## src/rtl/keypad_event_fifo.sv

```systemverilog
// Keypad event FIFO: debounces scanner presses/releases, queues one code per press.
// Optional auto-repeat while a key is held: define KEYPAD_AUTOREPEAT_EN.
module keypad_event_fifo #(
  parameter int DEPTH           = 8,
  parameter int DEBOUNCE_CYCLES = 4,
  parameter int REPEAT_DELAY    = 64,
  parameter int REPEAT_PERIOD   = 16
) (
  input  logic                     clk,
  input  logic                     reset,
  input  logic [3:0]               key_code,
  input  logic                     key_valid,
  input  logic                     key_held,
  output logic [3:0]               evt_code,
  output logic                     evt_valid,
  input  logic                     evt_ready,
  output logic [$clog2(DEPTH):0]   fifo_count,
  output logic                     overflow,
  input  logic                     overflow_clr,
  output logic                     busy
);

  localparam int AW = $clog2(DEPTH);
  localparam int CW = (DEBOUNCE_CYCLES > 1) ? $clog2(DEBOUNCE_CYCLES) : 1;
  localparam logic [CW-1:0] CNT_LAST = CW'(DEBOUNCE_CYCLES - 1);

  if (DEPTH < 2 || (DEPTH & (DEPTH - 1)) != 0 || DEBOUNCE_CYCLES < 1 ||
      REPEAT_DELAY < 1 || REPEAT_PERIOD < 1) begin : g_bad_param
    $error("keypad_event_fifo: invalid parameter set");
  end

  typedef enum logic [1:0] {IDLE, CONFIRM, HELD, RELEASE} state_e;

  state_e          state_q, state_d;
  logic [CW-1:0]   cnt_q, cnt_d;
  logic [3:0]      cap_q, cap_d;
  logic            press_push;
  logic            push_req;

  always_ff @(posedge clk or posedge reset) begin
    if (reset) begin
      state_q <= IDLE;
      cnt_q   <= '0;
      cap_q   <= '0;
    end else begin
      state_q <= state_d;
      cnt_q   <= cnt_d;
      cap_q   <= cap_d;
    end
  end

  always_comb begin
    state_d    = state_q;
    cnt_d      = cnt_q;
    cap_d      = cap_q;
    press_push = 1'b0;
    case (state_q)
      IDLE: begin
        if (key_valid) begin
          cap_d   = key_code;
          cnt_d   = '0;
          state_d = CONFIRM;
        end
      end
      CONFIRM: begin
        // any low cycle while confirming is treated as bounce
        if (!key_held) begin
          state_d = IDLE;
        end else if (cnt_q == CNT_LAST) begin
          press_push = 1'b1;
          cnt_d      = '0;
          state_d    = HELD;
        end else begin
          cnt_d = cnt_q + CW'(1);
        end
      end
      HELD: begin
        if (!key_held) begin
          cnt_d   = '0;
          state_d = RELEASE;
        end
      end
      RELEASE: begin
        if (key_held) begin
          cnt_d   = '0;
          state_d = HELD;
        end else if (cnt_q == CNT_LAST) begin
          state_d = IDLE;
        end else begin
          cnt_d = cnt_q + CW'(1);
        end
      end
      default: state_d = IDLE;
    endcase
  end

`ifdef KEYPAD_AUTOREPEAT_EN
  localparam int RW = $clog2(REPEAT_DELAY + REPEAT_PERIOD + 1);

  // rep_q = cycles since the press push; holds its value through RELEASE
  logic [RW-1:0] rep_q, rep_d;
  logic          rep_push;

  always_ff @(posedge clk or posedge reset) begin
    if (reset) rep_q <= '0;
    else       rep_q <= rep_d;
  end

  always_comb begin
    rep_d    = rep_q;
    rep_push = 1'b0;
    if (state_q == CONFIRM && state_d == HELD) begin
      rep_d = RW'(1);
    end else if (state_q == HELD && key_held) begin
      if (rep_q == RW'(REPEAT_DELAY + REPEAT_PERIOD)) begin
        rep_push = 1'b1;
        rep_d    = RW'(REPEAT_DELAY + 1);
      end else begin
        rep_push = (rep_q == RW'(REPEAT_DELAY));
        rep_d    = rep_q + RW'(1);
      end
    end
  end

  assign push_req = press_push | rep_push;
`else
  assign push_req = press_push;
`endif

  // event storage
  logic [3:0]    mem_q [DEPTH];
  logic [AW-1:0] wr_q, rd_q;
  logic [AW:0]   count_q, count_d;
  logic          ovf_q;
  logic          full, empty, pop, push_ok, drop;

  assign full    = (count_q == (AW+1)'(DEPTH));
  assign empty   = (count_q == '0);
  assign pop     = evt_ready && !empty;
  assign push_ok = push_req && (!full || pop);
  assign drop    = push_req && full && !pop;

  always_comb begin
    count_d = count_q;
    case ({push_ok, pop})
      2'b10:   count_d = count_q + (AW+1)'(1);
      2'b01:   count_d = count_q - (AW+1)'(1);
      default: count_d = count_q;
    endcase
  end

  always_ff @(posedge clk or posedge reset) begin
    if (reset) begin
      wr_q    <= '0;
      rd_q    <= '0;
      count_q <= '0;
      ovf_q   <= 1'b0;
    end else begin
      if (push_ok) wr_q <= wr_q + AW'(1);
      if (pop)     rd_q <= rd_q + AW'(1);
      count_q <= count_d;
      if (drop)              ovf_q <= 1'b1;
      else if (overflow_clr) ovf_q <= 1'b0;
    end
  end

  always_ff @(posedge clk) begin
    if (push_ok) mem_q[wr_q] <= cap_q;
  end

  assign evt_code   = empty ? 4'h0 : mem_q[rd_q];
  assign evt_valid  = !empty;
  assign fifo_count = count_q;
  assign overflow   = ovf_q;
  assign busy       = (state_q != IDLE);

endmodule

```

## config.mk

```make
export PLATFORM = ihp-sg13g2
export DESIGN_NAME = keypad_event_fifo
export DESIGN_NICKNAME = d
export VERILOG_FILES = /design/src/rtl/keypad_event_fifo.sv
export SDC_FILE = /design/constraint.sdc
export NUM_CORES = 1
export LEC_CHECK = 0
export BUFFER_PORTS_ARGS = -buffer_cell sg13g2_buf_2
export CAP_MARGIN = 0
export CORE_MARGIN = 25
export CORE_UTILIZATION = 39
export DETAILED_ROUTE_END_ITERATION = 8
export PLACE_DENSITY = 0.64
export SLEW_MARGIN = 30
export SYNTH_ARGS = -nofsm -noshare
export SYNTH_HDL_FRONTEND = slang
export SYNTH_SLANG_ARGS = --single-unit
```

## constraint.sdc

```tcl
create_clock -name clk -period 1.1 [get_ports clk]
set_input_delay 0.055 -clock clk [delete_from_list [all_inputs] [get_ports clk]]
set_output_delay 0.055 -clock clk [all_outputs]
set_load 0.01 [all_outputs]
```

==> impl_metrics.yaml, run 1 <==
clocking:
  htree_levels: 3
  clock_path_buffers: 2
  clk_latency_ps: 240
  cts-buffers-inserted: 9
  cts_root_buf: "buf_4"
  cts.sinks: 51
  tritoncts: "done"
  clk_pin_slew_ps: 50
route:
  drc: 0
  dr.first_iter.drc_count: 69
  num_vias: 1851
  wl_um: 7820
  avgRoutedWirePerCell_um: 24.2
  drt-pass1-iter-count: 4
  top_layer: "Metal4"
  ant_nets: 0
  dr_wl_metal3_um: 3370
  vias_per_cell: 5.73
  wl_metal2_um: 4190
  wl_metal4_um: 254
pwr:
  leakagePower_nw: 385
  p_int_mw: 4.38
  p_clk_share_pct: 12.9
  p_comb_share_pct: 30.7
  pwr_density_cell_nw_per_um2: 1010
  sequentialPowerShare_pct: 56.4
  ir_drop_mv: 8.15
  p_sw_mw: 1.40
  p_sw_share_pct: 24.3
setup_path:
  slowest_stage: "dfrbpq_2"
  path_class: "register to register"
  crit_start: "cnt_q[1]"
  crit_chain: "nand3_1 -> nor2_2 -> buf_2 -> nand4_1 -> buf_4 -> mux2_1"
  critPathCapture: "mem_q[1][2]"
  critPathLaunchType: "register"
  r2r-end: "mem_q[1][2]"
  slowest_delay_ps: 200
  r2r-start: "cnt_q[1]"
  cp.arrival_ps: 1200
  reg2reg_depth: 6
  critPathMaxFanout: 5
  critPathCaptureType: "register"
  r2r_setup_slack_ps: 20
  worstPathRequired_ps: 1220
placement:
  gp_congestion: 0.490
  dpl_cell_area_sq_um: 5190
  io_buffers: 20
  dp_slack_ps: -77.7
  dp_hpwl_um: 5680
die:
  start_util_pct: 40.3
  ios: 21
  std_cell_rows: 28
  die_area_sq_um: 25200
  dieHeight_um: 159
  die_w_um: 159
  core-area_sq_um: 11400
  tap-cell-count: 0
sta:
  skew_ps: 7.59
  slew_viol_final: 0
  drv_fanout: 0
  max_clock_freq_ghz: 0.926
  fin_crit_ps: 1080
  setup_viol: 0
  period_share_pct: 98.2
  slew_headroom_pct: 90.2
  hold_viol_final: 0
  rsz0062_at_grt: "yes"
  worst_pin_slew_ps: 246
  fin_ws_ps: 19.9
grt:
  antenna_found_initial: 0
  grt_overflow: 0
  grt_max_degree: 9
  grt_use_total_pct: 4.26
  grt_pass1_vias: 1921
  grt_pass1_wl_um: 12200
min_path:
  holdCritPathClass: "input pin to register"
  hold_depth: 2
synthesis:
  synth-seq-cells: 51
  ys_warn_count: 1
  synth.distinct_cells: 31
  syn_avg_cell_area_sq_um: 21.7
  netlist_area_sq_um: 4610
  ys_seq_area_share_pct: 54.2
  synth_cells: 212
run:
  max-cap-violations: 0
final_layout:
  drive_above_1_share_pct: 19.5
  n_antenna_cell: 0
  area_delta_synth_final_pct: 23.9
  fin_area_sq_um: 5710
  fin_nets: 328
  fillCellCount: 650
run_status:
  outcome: "complete, no violations"
==> state kept, by name (all words and copies together) (netlist names) <==
name / flops
wr_q: 3
state_q: 2
rd_q: 3
cnt_q: 2
cap_q: 4
mem_q: 32
overflow: 1
fifo_count: 4
==> Yosys cell counts (all sizes together) <==
library cell | count | area [sq um]
or4 | 1 | 14.5
and3 | 3 | 38.1
buf | 10 | 107
nor2b | 5 | 49.0
tiehi | 1 | 7.26
or2 | 1 | 9.07
nand2 | 11 | 79.8
nand3 | 11 | 99.8
nor4 | 5 | 65.3
a22oi | 4 | 43.4
mux2 | 37 | 671
dfrbpq | 51 | 2500
inv | 8 | 43.5
mux4 | 8 | 305
a221oi | 1 | 14.5
and2 | 3 | 27.2
nand4 | 10 | 109
o21ai | 10 | 90.7
nor2 | 7 | 54.4
xnor2 | 6 | 87.1
a21oi | 6 | 54.4
nand2b | 9 | 87.1
and4 | 1 | 14.5
nand3b | 3 | 38.1
==> what timing repair did <==
item	CTS	global route
setup buffers	10	7
resized for setup	4	17
hold endpoints to repair	0	5
pin swaps	6	10
setup endpoints to repair	28	41
hold buffers	0	5
==> area by class of cell <==
type / instances / area (sq um) / share of cell area [%]
repair buffers: 74 / 755 / 13.2
clock buffers: 11 / 145 / 2.54
multi-input cells: 142 / 2000 / 35.0
flip-flops and latches: 51 / 2510 / 43.9
clock inverters: 5 / 27.2 / 0.477
inverters: 8 / 45.4 / 0.794
tie cells: 32 / 232 / 4.07
==> placed cells by master, fill, tap and decap left out, drive strengths merged, types with 8 or more instances in the layout <==
master	n
mux4	8
buf	80
dfrbpq	51
nand3	11
tiehi	32
nand4	10
inv	13
o21ai	10
nand2	11
mux2	37
nand2b	9
==> worst min path at each step <==
stage                  from          to  slack (ps)
6_report        key_code[3]    cap_q[3]          20
5_1_grt         key_code[3]    cap_q[3]           4
4_1_cts         key_code[0]    cap_q[0]         0.5
3_5_place_dp   overflow_clr    overflow         250
3_3_place_gp    key_code[1]    cap_q[1]         250
2_1_floorplan     key_valid  state_q[0]         170
==> critical path, delay by kind of cell (launching register included) <==
| family | cells | cell delay [ps] |
|---|---|---|
| buffers and inverters | 2 | 240 |
| DFF | 1 | 200 |
| muxes | 1 | 140 |
| and+or+nand+nor | 3 | 390 |
==> per-layer routing <==
| metal | vias to the layer above | GRT usage (%) |
|---|---|---|
| Metal1 | 1007 | - |
| Metal2 | 811 | 10.5 |
| Metal3 | 33 | 6.65 |
| Metal4 | 0 | 0.334 |
| Metal5 | - | 0 |
==> cells by family after synthesis <==
| group | Yosys count | synth area share, % |
|---|---|---|
| AND/OR/NAND/NOR | 70 | 14.9 |
| flip-flops | 51 | 54.2 |
| multiplexers | 45 | 21.2 |
| AO/OA/AOI/OAI | 21 | 4.41 |
| buffers and inverters | 18 | 3.27 |
| XOR/XNOR | 6 | 1.89 |
| other | 1 | 0.157 |
==> power groups by stage <==
stage,logic [mW],registers (mW),clock network (mW)
floorplan,1.06,3.34,0
global placement,1.61,3.28,0
detailed placement,1.62,3.29,0
CTS,1.69,3.26,0.768
global route,1.93,3.30,0.845
finish,1.77,3.27,0.748
==> metrics by stage <==
step	cells	hold WS (ps)	power, mW	util (%)	setup TNS (ps)
after floorplan	243	174	4.40	-	-2.13
after CTS	313	0.479	5.72	48.2	0
final	323	16.8	5.79	50.0	0
after detailed placement	287	246	4.91	45.4	-660
after global placement	287	248	4.89	45.4	-319
after global routing	323	4.13	6.08	50.0	-358
Note: power is estimated with default switching activity, not from simulation.
==> run 2, diff against run 1 <==
--- a/config.mk
+++ b/config.mk
@@ -8,9 +8,9 @@
 export BUFFER_PORTS_ARGS = -buffer_cell sg13g2_buf_2
 export CAP_MARGIN = 0
 export CORE_MARGIN = 25
-export CORE_UTILIZATION = 39
+export CORE_UTILIZATION = 30
 export DETAILED_ROUTE_END_ITERATION = 8
-export PLACE_DENSITY = 0.64
+export PLACE_DENSITY = 0.53
 export SLEW_MARGIN = 30
 export SYNTH_ARGS = -nofsm -noshare
 export SYNTH_HDL_FRONTEND = slang
==> run 2 against run 1 <==
  * Clock power down 1%
  * Wire length is 6.5% higher
  * Clock-buffer cell count is 2 lower
  * Sequential cell count is the same
  * Non-clock buffer count increased by 2
  * Fmax is 2.4% higher
  * Combinational power increased by 7%
  * Core utilization down 11 points
  * Via count shrank 0.27%
  * Sequential power about the same
==> impl_metrics.yaml, run 2 (same netlist as run 1, synthesis figures left out) <==
final_layout:
  final_common_cell: "dfrbpq_1"
  area_delta_synth_final_pct: 25.7
  fin_nets: 330
  drive_above_1_share_pct: 22.6
  n_antenna_cell: 0
  largest_reg_flops: 32
  fillCellCount: 929
  final_cell_mix: "45 x dfrbpq_1, 37 x mux2_1, 32 x tiehi, 28 x buf_1, 27 x buf_2"
  finalNonFillerCells: 323
  largest_register: "mem_q"
clocking:
  cts.sinks: 51
  cts-buffers-inserted: 9
  clock_path_buffers: 2
  cts_root_buf: "buf_4"
  clk_latency_ps: 240
  tritoncts: "done"
  clk_pin_slew_ps: 50
  htree_levels: 3
grt:
  grt_pass1_wl_um: 13000
  grt_overflow: 0
  antenna_found_initial: 0
  grt_use_total_pct: 3.82
  grt_max_degree: 9
  grt_pass1_vias: 1911
die:
  die_w_um: 174
  start_util_pct: 30.9
  std_cell_rows: 32
  core-area_sq_um: 14900
  ios: 21
  dieHeight_um: 174
  tap-cell-count: 0
  die_area_sq_um: 30300
setup_path:
  r2r_setup_slack_ps: 50
  critPathCaptureType: "register"
  reg2reg_depth: 5
  critPathCapture: "mem_q[7][3]"
  slowest_stage: "and4_2"
  critPathMaxFanout: 5
  r2r-end: "mem_q[7][3]"
  cp.arrival_ps: 1180
  r2r-start: "cnt_q[1]"
  worstPathRequired_ps: 1220
  crit_start: "cnt_q[1]"
  critPathLaunchType: "register"
  slowest_delay_ps: 230
  crit_chain: "nand3_1 -> nor2_2 -> buf_1 -> and4_2 -> mux2_1"
  path_class: "register to register"
route:
  avgRoutedWirePerCell_um: 25.8
  dr.first_iter.drc_count: 64
  ant_nets: 0
  vias_per_cell: 5.72
  num_vias: 1846
  drt-pass1-iter-count: 4
  drc: 0
  wl_um: 8320
run:
  max-cap-violations: 0
min_path:
  hold_depth: 3
  holdCritPathClass: "input pin to register"
sta:
  period_share_pct: 95.9
  fin_crit_ps: 1050
  slew_headroom_pct: 88.5
  worst_pin_slew_ps: 289
  fin_hold_ws_ps: 18.4
  fin_ws_ps: 45.1
  rsz0062_at_grt: "yes"
  setup_viol: 0
  skew_ps: 6.22
  slew_viol_final: 0
  max_clock_freq_ghz: 0.948
  hold_viol_final: 0
  drv_fanout: 0
pwr:
  leakagePower_nw: 601
  pwr_density_cell_nw_per_um2: 1020
  power.total_mw: 5.88
  ir_drop_mv: 8.19
placement:
  dp_slack_ps: -102
  numPlacedInstances: 289
  dp_hpwl_um: 6180
  io_buffers: 20
  gp_congestion: 0.466
run_status:
  outcome: "complete, no violations"
run 2: worst min path at each step:
| stage | endpoint | slack [ps] | from |
|---|---|---|---|
| after floorplan | state_q[0] | 170 | key_valid |
| after global placement | overflow | 250 | overflow_clr |
| after detailed placement | overflow | 250 | overflow_clr |
| after CTS | cap_q[1] | 0.9 | key_code[1] |
| after global routing | state_q[0] | 3 | key_valid |
| final | state_q[0] | 20 | key_valid |
run 2: metrics by stage:
step	utilization (%)	TNS (ps)	area, sq um
after global routing	38.8	-341	5800
after global placement	35.2	-1140	5250
after floorplan	-	-2.13	4840
after detailed placement	35.2	-1160	5250
final	38.8	0	5800
after CTS	37.1	0	5540
run 2: power by group:
part | switching [mW] | internal (mW)
Sequential | 0.171 | 3.08
Clock | 0.423 | 0.316
Combinational | 0.825 | 1.07
Total | 1.42 | 4.46
run 2: per-layer routing:
layer   GRT usage [%]  vias to the layer above  wire length, um
Metal4              0                        0               60
Metal1              -                     1006                -
Metal2           9.03                      830             4390
Metal5              0                        -                0
Metal3           6.49                       10             3870
run 2: cell type report:
| class | count | area, sq um | area share (%) |
|---|---|---|---|
| clock buffer | 9 | 131 | 2.25 |
| clock inverter | 5 | 27.2 | 0.470 |
| inverter | 8 | 43.5 | 0.751 |
| multi-input combinational | 142 | 2000 | 34.6 |
| sequential | 51 | 2510 | 43.3 |
| tie | 32 | 232 | 4.01 |
| timing repair buffer | 76 | 847 | 14.6 |
run 2: worst max-delay path: cells and delay by family (launching register included):
| kind | cells | cell delay [ps] |
|---|---|---|
| multiplexers | 1 | 180 |
| AND/OR/NAND/NOR | 3 | 470 |
| flip-flops | 1 | 200 |
| buffers and inverters | 1 | 90 |
run 2: what timing repair did:
action / 4_1_cts / 5_1_grt
endpoints found under the hold margin: 1 / 4
pin swaps: 6 / 12
setup buffers: 6 / 9
hold buffers: 1 / 4
endpoints found under the setup margin: 31 / 29
gates resized for setup: 9 / 23
==> run 3, diff against run 2 <==
--- a/config.mk
+++ b/config.mk
@@ -7,6 +7,7 @@
 export LEC_CHECK = 0
 export BUFFER_PORTS_ARGS = -buffer_cell sg13g2_buf_2
 export CAP_MARGIN = 0
+export CORE_ASPECT_RATIO = 0.7
 export CORE_MARGIN = 25
 export CORE_UTILIZATION = 30
 export DETAILED_ROUTE_END_ITERATION = 8
==> run 3 against run 2 <==
  * Global-route usage is 0.12 points lower
  * Combinational power is 6% lower
  * Final cell count down 0.62%
  * First-iteration DRC count up 23%
  * Non-clock buffer count decreased by 4
  * Critical path depth is 1 higher
  * Hold slack improved by 49 ps
  * Via count decreased by 1.6%
  * Register-to-register slack improved by 20 ps
  * Power up 4.0%
  * Largest cell class unchanged
==> impl_metrics.yaml, run 3 (same netlist as run 1, synthesis figures left out) <==
route:
  avgRoutedWirePerCell_um: 25.1
  vias_per_cell: 5.66
  drc: 0
  dr.first_iter.drc_count: 79
  ant_nets: 0
  wl_um: 8060
  num_vias: 1816
  drt-pass1-iter-count: 4
clocking:
  cts_root_buf: "buf_8"
  clk_latency_ps: 180
  clock_path_buffers: 2
  htree_levels: 3
  cts-buffers-inserted: 9
  clk_pin_slew_ps: 30
  tritoncts: "done"
  cts_hold_buf: 0
  cts.sinks: 51
run_status:
  outcome: "complete, no violations"
setup_path:
  reg2reg_depth: 6
  crit_start: "cnt_q[0]"
  worstPathRequired_ps: 1160
  cp.arrival_ps: 1100
  critPathLaunchType: "register"
  path_class: "register to register"
  critPathMaxFanout: 4
  r2r-start: "cnt_q[0]"
  r2r_setup_slack_ps: 60
  critPathCaptureType: "register"
  critPathCapture: "mem_q[0][1]"
  r2r-end: "mem_q[0][1]"
sta:
  drv_fanout: 0
  period_share_pct: 94.3
  max_clock_freq_ghz: 0.964
  worst_pin_slew_ps: 226
  fin_crit_ps: 1040
  setup_viol: 0
  slew_headroom_pct: 91.0
  slew_viol_final: 0
  hold_viol_final: 0
  fin_hold_ws_ps: 67.6
  skew_ps: 3.62
grt:
  grt_use_total_pct: 3.69
  grt_pass1_wl_um: 12800
  grt_max_degree: 9
  grt_overflow: 0
  grt_pass1_vias: 1985
  antenna_found_initial: 0
pwr:
  power.total_mw: 6.12
  leakagePower_nw: 610
  p_sw_share_pct: 23.6
  p_clk_share_pct: 18.1
  sequentialPowerShare_pct: 53.0
  p_comb_share_pct: 28.9
  p_sw_mw: 1.44
  pwr_density_cell_nw_per_um2: 1070
  ir_drop_mv: 10.9
  p_int_mw: 4.68
run:
  max-cap-violations: 0
die:
  die_w_um: 198
  die_area_sq_um: 30500
  start_util_pct: 30.6
  tap-cell-count: 0
  std_cell_rows: 27
  core-area_sq_um: 15000
  dieHeight_um: 154
  ios: 21
final_layout:
  fin_nets: 326
  area_delta_synth_final_pct: 23.9
  n_antenna_cell: 0
  final_common_cell: "dfrbpq_1"
  largest_register: "mem_q"
  drive_above_1_share_pct: 19.6
  largest_reg_flops: 32
  final_cell_mix: "49 x dfrbpq_1, 37 x mux2_1, 32 x tiehi, 31 x buf_1, 31 x buf_2"
min_path:
  holdCritPathClass: "input pin to register"
  hold_start: "key_code[2]"
placement:
  dp_hpwl_um: 6100
  io_buffers: 20
  gp_congestion: 0.465
[run 3: changes by cell type in the layout (fill, tap and decap cells not counted), moves of 3 or more]
cell and change:
a21oi_1 +4, a21oi_2 -4, buf_1 +3, buf_2 +4, buf_4 -9, buf_8 +6
dfrbpq_1 +4, dfrbpq_2 -4, dlygate4sd3_1 -5, nand2_1 +3, nand2_2 -3
[run 3: final cells by class]
type	count	area (sq um)
Sequential cell	51	2500
Multi-Input combinational cell	142	1980
Fill cell	938	9330
Timing Repair Buffer	72	693
Inverter	8	43.5
Clock buffer	11	227
Tie cell	32	232
Clock inverter	5	27.2
[run 3: worst min-delay path by stage]
stage | to | slack (ps) | cells past startpoint
2_1_floorplan | state_q[0] | 170 | 2
3_3_place_gp | cap_q[3] | 250 | 2
3_5_place_dp | cap_q[2] | 250 | 2
4_1_cts | cap_q[2] | 60 | 2
5_1_grt | cap_q[2] | 50 | 2
6_report | cap_q[2] | 70 | 2
[run 3: power by group through the flow]
stage	clock network, mW	registers, mW	logic [mW]
3_5_place_dp	0	3.26	1.68
4_1_cts	1.14	3.24	1.70
3_3_place_gp	0	3.26	1.67
2_1_floorplan	0	3.34	1.06
5_1_grt	1.21	3.29	1.95
6_report	1.11	3.24	1.77
[run 3: critical path: stages, from the launching register on]
cell and delay [ps]:
dfrbpq_2 190, nand3_1 110, nor2_2 120, buf_1 120, nand4_1 130, buf_4 130
mux2_1 130
[run 3: per-layer routing]
layer / global-route usage [%] / wire (um) / up-vias
Metal1: - / - / 1000
Metal5: 0 / 0 / -
Metal3: 6.77 / 4030 / 8
Metal2: 8.11 / 3980 / 808
Metal4: 0 / 47 / 0
[run 3: per-stage QoR]
step / setup TNS [ps] / instances / util, % / setup WS [ps] / area, sq um
floorplan: -2.13 / 243 / - / -0.362 / 4840
global placement: -1260 / 295 / 34.9 / -88.5 / 5250
detailed placement: -1230 / 295 / 34.9 / -82.3 / 5250
CTS: 0 / 317 / 37.2 / 9.13 / 5600
global route: -127 / 321 / 38.0 / -25.7 / 5710
finish: 0 / 321 / 38.0 / 62.9 / 5710
[run 3: what timing repair did]
| action | 4_1_cts | 5_1_grt |
|---|---|---|
| pin swaps | 3 | 5 |
| setup buffers | 6 | 4 |
| setup endpoints to repair | 26 | 33 |
| resized for setup | 4 | 16 |
